[src/rtl/histogram_denetleyici.sv]
`default_nettype none
// ============================================================================
//  Module   : histogram_denetleyici
//  Purpose  : Run sequencer for the 256-bin histogram engine. Clears the
//             engine, streams a frame of pixels from image RAM through a
//             valid/ready handshake, copies the 256 result words into the
//             result RAM and checks bin order and total count.
//  Revision : 1.0  initial release
// ============================================================================
module histogram_denetleyici #(
    parameter int PIKSEL_SAYISI = 76800,
    parameter int ADR_W         = 17,
    parameter int ZAMAN_ASIMI   = 1024
) (
    input  logic             clk_i,
    input  logic             rst_i,
    input  logic             baslat_i,
    output logic             mesgul_o,
    output logic             bitti_o,
    output logic             hata_o,
    output logic             mem_oku_o,
    output logic [ADR_W-1:0] mem_adr_o,
    input  logic [7:0]       mem_veri_i,
    output logic             hist_temizle_o,
    output logic [7:0]       hist_veri_o,
    output logic             hist_gecerli_o,
    input  logic             hist_hazir_i,
    output logic             hist_oku_o,
    input  logic [31:0]      hist_sonuc_i,
    input  logic             hist_sonuc_gecerli_i,
    output logic             sonuc_yaz_o,
    output logic [7:0]       sonuc_adr_o,
    output logic [31:0]      sonuc_veri_o
);

    // Timeout counter only has to reach ZAMAN_ASIMI-1.
    localparam int                c_ZA_W       = (ZAMAN_ASIMI > 1) ? $clog2(ZAMAN_ASIMI) : 1;
    localparam logic [c_ZA_W-1:0] c_ZA_SON     = c_ZA_W'(ZAMAN_ASIMI - 1);
    localparam logic [ADR_W-1:0]  c_PIKSEL_SON = ADR_W'(PIKSEL_SAYISI - 1);
    localparam logic [31:0]       c_TOPLAM     = 32'(PIKSEL_SAYISI);

    typedef enum logic [2:0] {
        BOSTA   = 3'd0,
        TEMIZLE = 3'd1,
        OKU     = 3'd2,
        BEKLE   = 3'd3,
        GONDER  = 3'd4,
        TOPLA   = 3'd5,
        KONTROL = 3'd6,
        BITTI   = 3'd7
    } durum_t;

    durum_t              r_durum;
    durum_t              w_durum_sonraki;

    logic [ADR_W-1:0]    r_piksel;
    logic [8:0]          r_bin;
    logic [31:0]         r_toplam;
    logic [c_ZA_W-1:0]   r_zaman;
    logic                r_hata;
    logic [7:0]          r_hist_veri;
    logic                r_hist_gecerli;
    logic                r_sonuc_yaz;
    logic [7:0]          r_sonuc_adr;
    logic [31:0]         r_sonuc_veri;

    logic                w_el_sikisma;
    logic                w_sonuc_al;
    logic                w_zaman_doldu;
    logic [8:0]          w_bin_art;

    // Progress events: a pixel accepted in GONDER, a result word taken in TOPLA.
    assign w_el_sikisma  = (r_durum == GONDER) && r_hist_gecerli && hist_hazir_i;
    assign w_sonuc_al    = (r_durum == TOPLA) && hist_sonuc_gecerli_i;
    assign w_zaman_doldu = (r_zaman == c_ZA_SON);
    // Bit 8 of the incremented bin counter marks the 256th word.
    assign w_bin_art     = r_bin + 9'd1;

    assign mesgul_o       = (r_durum != BOSTA);
    assign bitti_o        = (r_durum == BITTI);
    assign hata_o         = r_hata;
    assign mem_oku_o      = (r_durum == OKU);
    // Address is gated so the counter's final value never appears on the bus.
    assign mem_adr_o      = (r_durum == OKU) ? r_piksel : '0;
    assign hist_temizle_o = (r_durum == TEMIZLE);
    assign hist_veri_o    = r_hist_veri;
    assign hist_gecerli_o = r_hist_gecerli;
    assign hist_oku_o     = (r_durum == TOPLA);
    assign sonuc_yaz_o    = r_sonuc_yaz;
    assign sonuc_adr_o    = r_sonuc_adr;
    assign sonuc_veri_o   = r_sonuc_veri;

    // State register.
    always_ff @(posedge clk_i) begin
        if (rst_i) begin
            r_durum <= BOSTA;
        end else begin
            r_durum <= w_durum_sonraki;
        end
    end

    // Next-state decode; a handshake or result word beats a timeout in the same cycle.
    always_comb begin
        w_durum_sonraki = r_durum;
        case (r_durum)
            BOSTA:   if (baslat_i) w_durum_sonraki = TEMIZLE;
            TEMIZLE: w_durum_sonraki = OKU;
            OKU:     w_durum_sonraki = BEKLE;
            BEKLE:   w_durum_sonraki = GONDER;
            GONDER: begin
                if (w_el_sikisma) begin
                    w_durum_sonraki = (r_piksel == c_PIKSEL_SON) ? TOPLA : OKU;
                end else if (w_zaman_doldu) begin
                    w_durum_sonraki = BITTI;
                end
            end
            TOPLA: begin
                if (w_sonuc_al) begin
                    if (w_bin_art[8]) w_durum_sonraki = KONTROL;
                end else if (w_zaman_doldu) begin
                    w_durum_sonraki = BITTI;
                end
            end
            KONTROL: w_durum_sonraki = BITTI;
            BITTI:   w_durum_sonraki = BOSTA;
            default: w_durum_sonraki = BOSTA;
        endcase
    end

    // Datapath: counters, pixel holding register, result write port and error flag.
    always_ff @(posedge clk_i) begin
        if (rst_i) begin
            r_piksel       <= '0;
            r_bin          <= '0;
            r_toplam       <= '0;
            r_zaman        <= '0;
            r_hata         <= 1'b0;
            r_hist_veri    <= '0;
            r_hist_gecerli <= 1'b0;
            r_sonuc_yaz    <= 1'b0;
            r_sonuc_adr    <= '0;
            r_sonuc_veri   <= '0;
        end else begin
            r_sonuc_yaz <= w_sonuc_al;
            if (w_sonuc_al) begin
                r_sonuc_adr  <= r_bin[7:0];
                r_sonuc_veri <= hist_sonuc_i;
            end

            case (r_durum)
                BOSTA: begin
                    if (baslat_i) begin
                        r_hata   <= 1'b0;
                        r_piksel <= '0;
                        r_bin    <= '0;
                        r_toplam <= '0;
                        r_zaman  <= '0;
                    end
                end
                BEKLE: begin
                    r_hist_veri    <= mem_veri_i;
                    r_hist_gecerli <= 1'b1;
                end
                GONDER: begin
                    if (w_el_sikisma) begin
                        r_hist_gecerli <= 1'b0;
                        r_piksel       <= r_piksel + 1'b1;
                        r_zaman        <= '0;
                    end else if (w_zaman_doldu) begin
                        r_hata         <= 1'b1;
                        r_hist_gecerli <= 1'b0;
                    end else begin
                        r_zaman <= r_zaman + 1'b1;
                    end
                end
                TOPLA: begin
                    if (w_sonuc_al) begin
                        r_toplam <= r_toplam + {8'd0, hist_sonuc_i[23:0]};
                        // Out-of-order index flags an error; the word is still stored.
                        if (hist_sonuc_i[31:24] != r_bin[7:0]) r_hata <= 1'b1;
                        r_bin   <= w_bin_art;
                        r_zaman <= '0;
                    end else if (w_zaman_doldu) begin
                        r_hata <= 1'b1;
                    end else begin
                        r_zaman <= r_zaman + 1'b1;
                    end
                end
                KONTROL: begin
                    if (r_toplam != c_TOPLAM) r_hata <= 1'b1;
                end
                default: ;
            endcase
        end
    end

endmodule
`default_nettype wire

[config.mk]
export PLATFORM = asap7
export DESIGN_NAME = histogram_denetleyici
export DESIGN_NICKNAME = d
export VERILOG_FILES = /design/src/rtl/histogram_denetleyici.sv
export SDC_FILE = /design/constraint.sdc
export NUM_CORES = 1
export LEC_CHECK = 0
export ABC_AREA = 1
export BUFFER_PORTS_ARGS = -buffer_cell BUFx4_ASAP7_75t_R
export CORE_ASPECT_RATIO = 0.8
export CORE_MARGIN = 1.5
export CORE_UTILIZATION = 59
export CORNER = BC
export DETAILED_ROUTE_END_ITERATION = 6
export PLACE_DENSITY_LB_ADDON = 0.2
export SYNTH_ARGS = -nofsm -noshare
export SYNTH_HDL_FRONTEND = slang
export SYNTH_SLANG_ARGS = --single-unit
[constraint.sdc]
# times in ps, capacitances in fF
create_clock -name clk_i -period 270 [get_ports clk_i]
set_input_delay 13.5 -clock clk_i [delete_from_list [all_inputs] [get_ports clk_i]]
set_output_delay 13.5 -clock clk_i [all_outputs]
set_load 0.5 [all_outputs]
==> impl_metrics.yaml, run 1 <==
floorplan:
  die_w_um: 19.1
  core_area_um2: 204
  ios: 118
  die_h_um: 15.9
  fp-row-count: 47
  start_util_pct: 60.1
  dieArea_um2: 304
logic_synthesis:
  synth-seq-cells: 122
  yosysUniqueCellTypes: 34
  yosysSeqAreaShare_pct: 29.0
  async_reset_ff_share_pct: 0
  avgSynthCellArea_um2: 0.114
  yosys.area.top_type: "DFFHQNx1"
  yosys-top-cells-area: "DFFHQNx1 (29%), OA21x2 (8.9%), NAND2x1 (8.6%)"
  syn_area_um2: 123
  syn-instance-count: 1080
  ys_warn_count: 1
  synth_nets: 1126
  synthDominantCellAreaShare_pct: 29.0
  synth_ff_type: "DFFHQNx1"
timing:
  whs_ps: -0.699
  slew_viol_final: 0
  period_minus_slack_ps: 247
  fmaxAchievable_mhz: 4040
  fin_skew_ps: 5.05
  fin_crit_sh_pct: 91.6
  rsz0062_at_grt: "no"
  finalHoldViolations: 2
  setup_viol: 0
  finalSetupTns_ps: 0
  tightest_slew_ps: 91.6
  slew-limit-headroom_pct: 71.4
detailed_routing:
  detail-route-antenna-nets: 0
  via_count: 9653
  wl_per_cell_um: 1.96
  drc: 0
  viasPerCell: 6.93
  dr.pass1.iters: 4
  wl_um: 2730
  drt_first_iter_violations: 177
pwr:
  power_w: 0.00192
  vdd_drop_max_v: 0.00803
  seqPwrFrac_pct: 37.2
  pwr-share-clk_pct: 44.8
  p_int_w: 0.00137
  combPwrFrac_pct: 18.0
  p_sw_share_pct: 28.4
  cellPowerDensity_nw_per_um2: 12900
  leakage_nw: 103
  p_switching_w: 0.000547
cells_and_area:
  area_delta_synth_final_pct: 21.0
  final_net_count: 1331
  drive_gt1_share_pct: 37.2
  antenna_cells: 0
global_route:
  grt_max_degree: 38
  first_global_vias: 8949
  grt_overflow: 0
  track_usage_pct: 11.0
  grt_pass1_wl_um: 4370
setup_path:
  critPathMaxFanout: 4
  crit_arrival_ps: 296
  critPathRequiredTime_ps: 318
  path_class: "reg -> reg"
  startpoint_type: "register"
  critPathCaptureType: "register"
clocking:
  cts_root_buffer: "BUFx4"
  clock_latency_ps: 64
  ctsResizeCount: 0
  htreeDepth: 4
  clk_pin_slew_ps: 16
  cts_tree: "built"
  cts_buffers: 17
  cts_sinks: 122
  cts.path.max_buffers: 2
status:
  violations: "hold timing"
  outcome: "finished, violations left"
placement:
  port_buffers: 117
  place_congestion: 0.578
  dp.final_hpwl_um: 2040
run:
  drv_cap: 0
hold_path:
  hold_path.class: "in -> reg"
[layout make-up]
class	count	area, µm²
Fill cell	1056	55.8
Clock inverter	11	1.39
Inverter	193	8.59
Multi-Input combinational cell	726	75.4
Sequential cell	122	35.6
Timing Repair Buffer	225	20.2
Clock buffer	21	4.55
Tap cell	94	2.74
[metrics by stage]
| step | worst slack (ps) | utilization [%] | instance area, µm² | cells |
|---|---|---|---|---|
| final | 22.7 | 72.7 | 148 | 1392 |
| after global routing | 10.5 | 72.7 | 148 | 1392 |
| after CTS | 23.5 | 72.7 | 148 | 1392 |
| after detailed placement | 23.6 | 66.5 | 136 | 1269 |
| after global placement | 27.2 | 66.5 | 136 | 1269 |
| after floorplan | 39.0 | - | 123 | 1080 |
[flip-flops by register name (all words and copies together), names as in the netlist]
register,cells
r_toplam,32
sonuc_yaz_o,1
r_piksel,17
r_bin,9
r_zaman,10
hist_veri_o,8
sonuc_adr_o,8
hata_o,1
hist_gecerli_o,1
r_durum,3
sonuc_veri_o,32
[cell families (layout without fill, tap and decap cells)]
group           count (synthesis)  count (layout)  synth area share, %
simple gates                  357             357                 26.7
compound gates                317             317                 27.9
buf+inv                       232             450                 9.60
flops                         122             122                 29.0
xor+xnor                       50              50                 6.53
fa+ha+maj                       2               2                0.273
[critical path: stages, from the launching register on]
cell      delay [ps]
DFFHQNx1          41
INVx1             12
NAND2x1           13
INVx1             10
FAx1              31
NOR2x1            21
OAI21x1           21
NOR2x1            15
OAI21x1           21
XOR2x2            30
NAND2x1            7
AOI21x1            9
[final timing paths]
path                                   from      endpoint  slack [ps]  depth (start not counted)
worst max register to register  r_toplam[0]  r_toplam[12]          23                         11
worst min-delay path                  rst_i  r_piksel[15]        -0.7                          3
worst min register to register   r_zaman[4]    r_zaman[4]          37                          1
worst max-delay path            r_toplam[0]  r_toplam[12]          23                         11
[Yosys cell counts (all sizes together) (2+ instances only)]
master and instances:
OR4 9, NAND2 126, XNOR2 25, AND4 8, OR2 7, AO21 43, OA21 107, NOR3 2
AND2 41, AOI21 86, NOR2 95, DFFHQN 122, NAND3 9, XOR2 25, AND3 55, INV 193
AND5 4, BUF 39, OA211 8, OAI21 67, AO32 3
[cells in the final DEF (no fill, tap or decap), types with 2 or more instances in the layout]
cell type,count
BUFx6f,3
INVx6,4
NOR2x1,95
INVx1,188
AO21x1,43
BUFx10,16
OA211x2,8
INVx2,2
DFFHQNx1,122
INVx3,3
BUFx2,92
NAND3x1,9
AND2x2,41
BUFx4,118
AO32x1,3
XNOR2x2,25
NAND2x2,5
AND3x1,53
OAI21x1,67
AND5x1,4
AND3x2,2
NAND2x1,121
AOI21x1,86
NOR3x1,2
XOR2x2,25
INVx5,3
INVx4,2
OA21x2,107
OR4x1,9
AND4x1,8
OR2x2,7
BUFx24,2
BUFx3,14
[routing by layer]
| metal | vias to the layer above | wire [µm] | track usage (%) |
|---|---|---|---|
| M1 | 3876 | - | - |
| M2 | 5126 | 1120 | 27.0 |
| M3 | 576 | 1210 | 20.4 |
| M4 | 75 | 320 | 3.87 |
| M5 | 0 | 77 | 2.41 |
| M6 | 0 | 0 | 0 |
| M7 | - | 0 | 0 |
[power by group through the flow]
stage | registers (W) | clock network (W) | logic, W
4_1_cts | 0.000716 | 0.000862 | 0.000344
6_report | 0.000716 | 0.000860 | 0.000345
3_3_place_gp | 0.000738 | 0 | 0.000312
5_1_grt | 0.000716 | 0.000886 | 0.000360
2_1_floorplan | 0.000734 | 0 | 0.000247
3_5_place_dp | 0.000738 | 0 | 0.000313
[repair_timing]
action	in CTS	in global routing
endpoints found under the hold margin	53	0
setup buffers	0	0
hold buffers	91	0
Note: power is estimated with default switching activity, not from simulation.
==> run 2, diff against run 1 <==
- MAX_ROUTING_LAYER: unset -> M5
==> run 2 against run 1 <==
Net effect: the flow now finishes without violations; largest power group unchanged; largest cell class unchanged; critical endpoint unchanged; cell area about the same; hold slack better by 2.5 ps; combinational power hardly changed; global-route usage is 3.3 points higher; core utilization increased by 0.057 points; register-to-register slack lost 4 ps.
==> impl_metrics.yaml, run 2 (synthesis results as in run 1) <==
clocking:
  cts_buffers: 17
  htreeDepth: 4
  postCtsSetupRepairBufs: 0
  cts_sinks: 122
  hold_buffers: 91
  clk_pin_slew_ps: 12
  clock_latency_ps: 63
  cts_root_buffer: "BUFx4"
  cts_tree: "built"
  cts.path.max_buffers: 2
  ctsResizeCount: 0
timing:
  rsz0062_at_grt: "no"
  finalHoldViolations: 0
  fin_skew_ps: 3.80
  setup_viol: 0
  fin_crit_sh_pct: 92.9
  slew_viol_final: 0
  setup_slack_ps: 19.1
  slew-limit-headroom_pct: 71.1
  fmaxAchievable_mhz: 3990
  period_minus_slack_ps: 251
  finalSetupTns_ps: 0
  tightest_slew_ps: 92.6
hold_path:
  hold_depth: 3
  hold_path.class: "in -> reg"
  hold_path.startpoint: "rst_i"
  hold_end: "r_piksel[15]"
placement:
  port_buffers: 117
  dp_slack_ps: 21.6
  dp.final_hpwl_um: 2040
  place_congestion: 0.648
setup_path:
  critPathCaptureType: "register"
  startpoint_type: "register"
  path_delay_family: "simple AND/OR/NAND/NOR gates"
  critical_path.max_stage_delay_ps: 41
  r2r_start: "r_toplam[0]"
  reg2reg_to: "r_toplam[12]"
  cp_slowest_cell: "DFFHQNx1"
  reg2reg_setup_slack_ps: 19
  path_cells: "INVx1 -> NAND2x1 -> INVx1 -> FAx1 -> NOR2x1 -> OAI21x1 -> NOR2x1 -> OAI21x1 -> XOR2x2 -> NAND2x1 -> AOI21x1"
  r2r_cells: 11
  critPathMaxFanout: 4
  path_buf_inv: 2
  crit_arrival_ps: 299
  critPathRequiredTime_ps: 318
  path_class: "reg -> reg"
detailed_routing:
  wl_m4_um: 314
  wl_um: 2740
  via_count: 9738
  detail-route-antenna-nets: 0
  m3_length_um: 1190
  viasPerCell: 7.00
  dr.pass1.iters: 4
  drt_first_iter_violations: 160
  drc: 0
  m2_length_um: 1150
  wl_per_cell_um: 1.97
pwr:
  leakage_nw: 103
  cellPowerDensity_nw_per_um2: 13300
  vdd_drop_max_v: 0.00971
floorplan:
  start_util_pct: 60.1
  dieArea_um2: 304
  fp-row-count: 47
  die_h_um: 15.9
  core_area_um2: 204
  die_w_um: 19.1
  ios: 118
cells_and_area:
  register_area_um2: 35.6
  layout_common_cells: "INVx1 (188), DFFHQNx1 (122), NAND2x1 (121)"
  antenna_cells: 0
  final_net_count: 1331
  area_delta_synth_final_pct: 21.1
  drive_gt1_share_pct: 37.2
  multiInputGateArea_um2: 75.4
  nFillCells: 1081
  final_common_cell: "INVx1"
global_route:
  grt_pass1_wl_um: 4350
  grt_overflow: 0
  first_global_vias: 8862
  track_usage_pct: 14.3
  grt_max_degree: 38
status:
  outcome: "finished clean"
run:
  drv_cap: 0
[run 2: cell count changes in the layout (fill, tap and decap cells not counted)]
| cell | delta |
|---|---|
| INVx3 | +2 |
| INVx6 | -2 |
| BUFx12 | +1 |
| BUFx24 | +1 |
| CKINVDCx5p33 | -1 |
| INVx8 | -1 |
[run 2: routing by layer]
layer,share of wire [%],GRT usage (%),vias to the layer above
M5,2.7,2.31,0
M1,-,-,3876
M2,42,28.0,5176
M4,11,3.44,70
M3,44,20.0,616
M6,0,-,0
M7,0,-,-
[run 2: cell type report]
cell class	instances	share of cell area, %
clock inverters	9	0.559
clock buffers	23	3.51
multi-input cells	726	50.7
well taps	94	1.85
flip-flops and latches	122	23.9
inverters	193	5.78
repair buffers	225	13.6
[run 2: worst register-to-register path, stage by stage (launching register included)]
cell and delay (ps):
DFFHQNx1 41, INVx1 12, NAND2x1 13, INVx1 11, FAx1 31, NOR2x1 22
OAI21x1 22, NOR2x1 16, OAI21x1 22, XOR2x2 30, NAND2x1 7, AOI21x1 9
[run 2: where the power goes]
part           total (W)  leakage [nW]  internal, W  switching [W]
logic           0.000346          77.3     0.000159       0.000186
registers       0.000716          20.1     0.000706      0.0000106
clock network   0.000908          5.71     0.000573       0.000334
total            0.00197           103      0.00144       0.000531
[run 2: worst max-delay path by stage]
stage / cells past startpoint / end / startpoint
finish: 11 / r_toplam[12] / r_toplam[0]
global placement: 13 / r_toplam[28] / r_toplam[0]
CTS: 11 / r_toplam[12] / r_toplam[0]
floorplan: 11 / r_toplam[16] / r_toplam[0]
global route: 11 / r_toplam[12] / r_toplam[0]
detailed placement: 13 / r_toplam[28] / r_toplam[0]
[run 2: through the flow]
stage               cell area (µm²)  util [%]  hold slack [ps]  cells  total power, W
global route                    149      72.7             1.06   1392         0.00201
floorplan                       123         -             19.1   1080        0.000981
detailed placement              136      66.5             36.1   1269         0.00105
finish                          149      72.7             1.83   1392         0.00197
global placement                136      66.5             36.0   1269         0.00105
CTS                             149      72.7            0.562   1392         0.00197
==> run 3, diff against run 2 <==
- CORE_ASPECT_RATIO: 0.8 -> 1.75
==> run 3 against run 2 <==
Net effect: cell count increased by 3.1%; largest cell class unchanged; hold slack improved by 0.20 ps; register-to-register slack got worse by 5 ps.
==> impl_metrics.yaml, run 3 (synthesis results as in run 1) <==
timing:
  fin_crit_sh_pct: 94.6
  setup_viol: 0
  finalSetupTns_ps: 0
  rsz0062_at_grt: "no"
  period_minus_slack_ps: 255
  slew-limit-headroom_pct: 70.9
  slew_viol_final: 0
  fmaxAchievable_mhz: 3920
  tightest_slew_ps: 93.0
  finalHoldViolations: 0
  fin_skew_ps: 3.48
pwr:
  p_int_w: 0.00153
  pwr-share-clk_pct: 48.3
  vdd_drop_max_v: 0.00941
  seqPwrFrac_pct: 34.9
  cellPowerDensity_nw_per_um2: 13700
  combPwrFrac_pct: 16.8
  leakage_nw: 103
  p_sw_share_pct: 25.6
  p_switching_w: 0.000526
detailed_routing:
  drc: 0
  via_count: 9327
  drt_first_iter_violations: 131
  detail-route-antenna-nets: 0
  viasPerCell: 6.50
  dr.pass1.iters: 3
  wl_per_cell_um: 1.94
  wl_um: 2790
global_route:
  grt_max_degree: 53
  grt_use_m4_pct: 2.95
  grt.busiest_layer: "M3"
  first_global_vias: 9236
  grt_pass1_wl_um: 4430
  track_usage_pct: 14.5
  grt_util_m3_pct: 27.1
  grt_overflow: 0
  m2_usage_pct: 20.0
status:
  outcome: "finished clean"
setup_path:
  critPathMaxFanout: 23
  critPathCaptureType: "register"
  reg2reg_to: "r_bin[3]"
  worstSetupStartpoint: "r_durum[0]"
  r2r_cells: 7
  crit_arrival_ps: 307
  critPathRequiredTime_ps: 322
  startpoint_type: "register"
  crit_end: "r_bin[3]"
  r2r_start: "r_durum[0]"
  path_class: "reg -> reg"
  reg2reg_setup_slack_ps: 15
placement:
  dp.final_hpwl_um: 2130
  port_buffers: 117
  place_congestion: 0.608
cells_and_area:
  final_common_cell: "INVx1"
  fin_util_pct: 73.3
  nFillCells: 1119
  area_delta_synth_final_pct: 22.5
  antenna_cells: 0
  final_net_count: 1328
  drive_gt1_share_pct: 37.1
  layout_common_cells: "INVx1 (188), DFFHQNx1 (122), NAND2x1 (121)"
clocking:
  postCtsSetupRepairBufs: 0
  cts.path.max_buffers: 2
  cts_buffers: 17
  clk_pin_slew_ps: 12
  cts_tree: "built"
  htreeDepth: 4
  clock_latency_ps: 63
  ctsResizeCount: 0
  cts_root_buffer: "BUFx4"
  cts_sinks: 122
  hold_buffers: 92
floorplan:
  ios: 118
  die_h_um: 22.1
  dieArea_um2: 307
  die_w_um: 13.9
  core_area_um2: 205
  start_util_pct: 59.8
  fp-row-count: 70
hold_path:
  hold_depth: 5
  hold_path.class: "in -> reg"
run:
  drv_cap: 0
## run 3: changes by cell type in the layout (fill, tap and decap cells not counted), sizes merged
cell,delta
INV,-2
BUF,-1
## run 3: final cells by class
type                            instances  area [µm²]  share of cell area [%]
Multi-Input combinational cell        726        75.4                    50.2
Clock buffer                           25        6.05                    4.03
Timing Repair Buffer                  222        20.0                    13.3
Clock inverter                          7       0.656                   0.437
Inverter                              193        8.59                    5.71
Sequential cell                       122        35.6                    23.7
Tap cell                              140        4.08                    2.72
## run 3: stage by stage
step / hold WS (ps) / cell area, µm² / total power [W] / cells / setup WS, ps
after floorplan: 19.1 / 123 / 0.000981 / 1080 / 39.0
after global placement: 36.0 / 137 / 0.00105 / 1311 / 22.6
after detailed placement: 36.1 / 137 / 0.00105 / 1311 / 17.4
after CTS: 0.696 / 150 / 0.00206 / 1435 / 17.1
after global routing: 0.0616 / 150 / 0.00210 / 1435 / 6.44
final: 2.03 / 150 / 0.00205 / 1435 / 14.6
## run 3: critical path: stages, from the launching register on
cell and delay (ps):
DFFHQNx1 51, INVx1 23, AND3x1 33, NAND2x2 15, NAND2x2 27, INVx3 37
OR4x1 39, AOI21x1 10
## run 3: worst min-delay path by stage
stage                          end          start  slack (ps)
floorplan           hist_veri_o[0]  mem_veri_i[0]          19
global placement    hist_veri_o[4]  mem_veri_i[4]          36
detailed placement  hist_veri_o[0]  mem_veri_i[0]          36
CTS                   r_piksel[13]   hist_hazir_i         0.7
global route          r_piksel[13]   hist_hazir_i        0.06
finish                r_piksel[13]   hist_hazir_i           2
## run 3: metal layers
layer,routed length (µm),vias to the layer above
M5,87,0
M3,1610,387
M7,0,-
M2,887,4988
M6,0,0
M4,200,82
M1,-,3870
## run 3: power by group through the flow
stage / Clock (W) / Combinational (W) / Sequential, W
after floorplan: 0 / 0.000247 / 0.000734
final: 0.000992 / 0.000345 / 0.000717
after detailed placement: 0 / 0.000313 / 0.000738
after CTS: 0.000997 / 0.000345 / 0.000717
after global routing: 0.00102 / 0.000359 / 0.000717
after global placement: 0 / 0.000311 / 0.000738
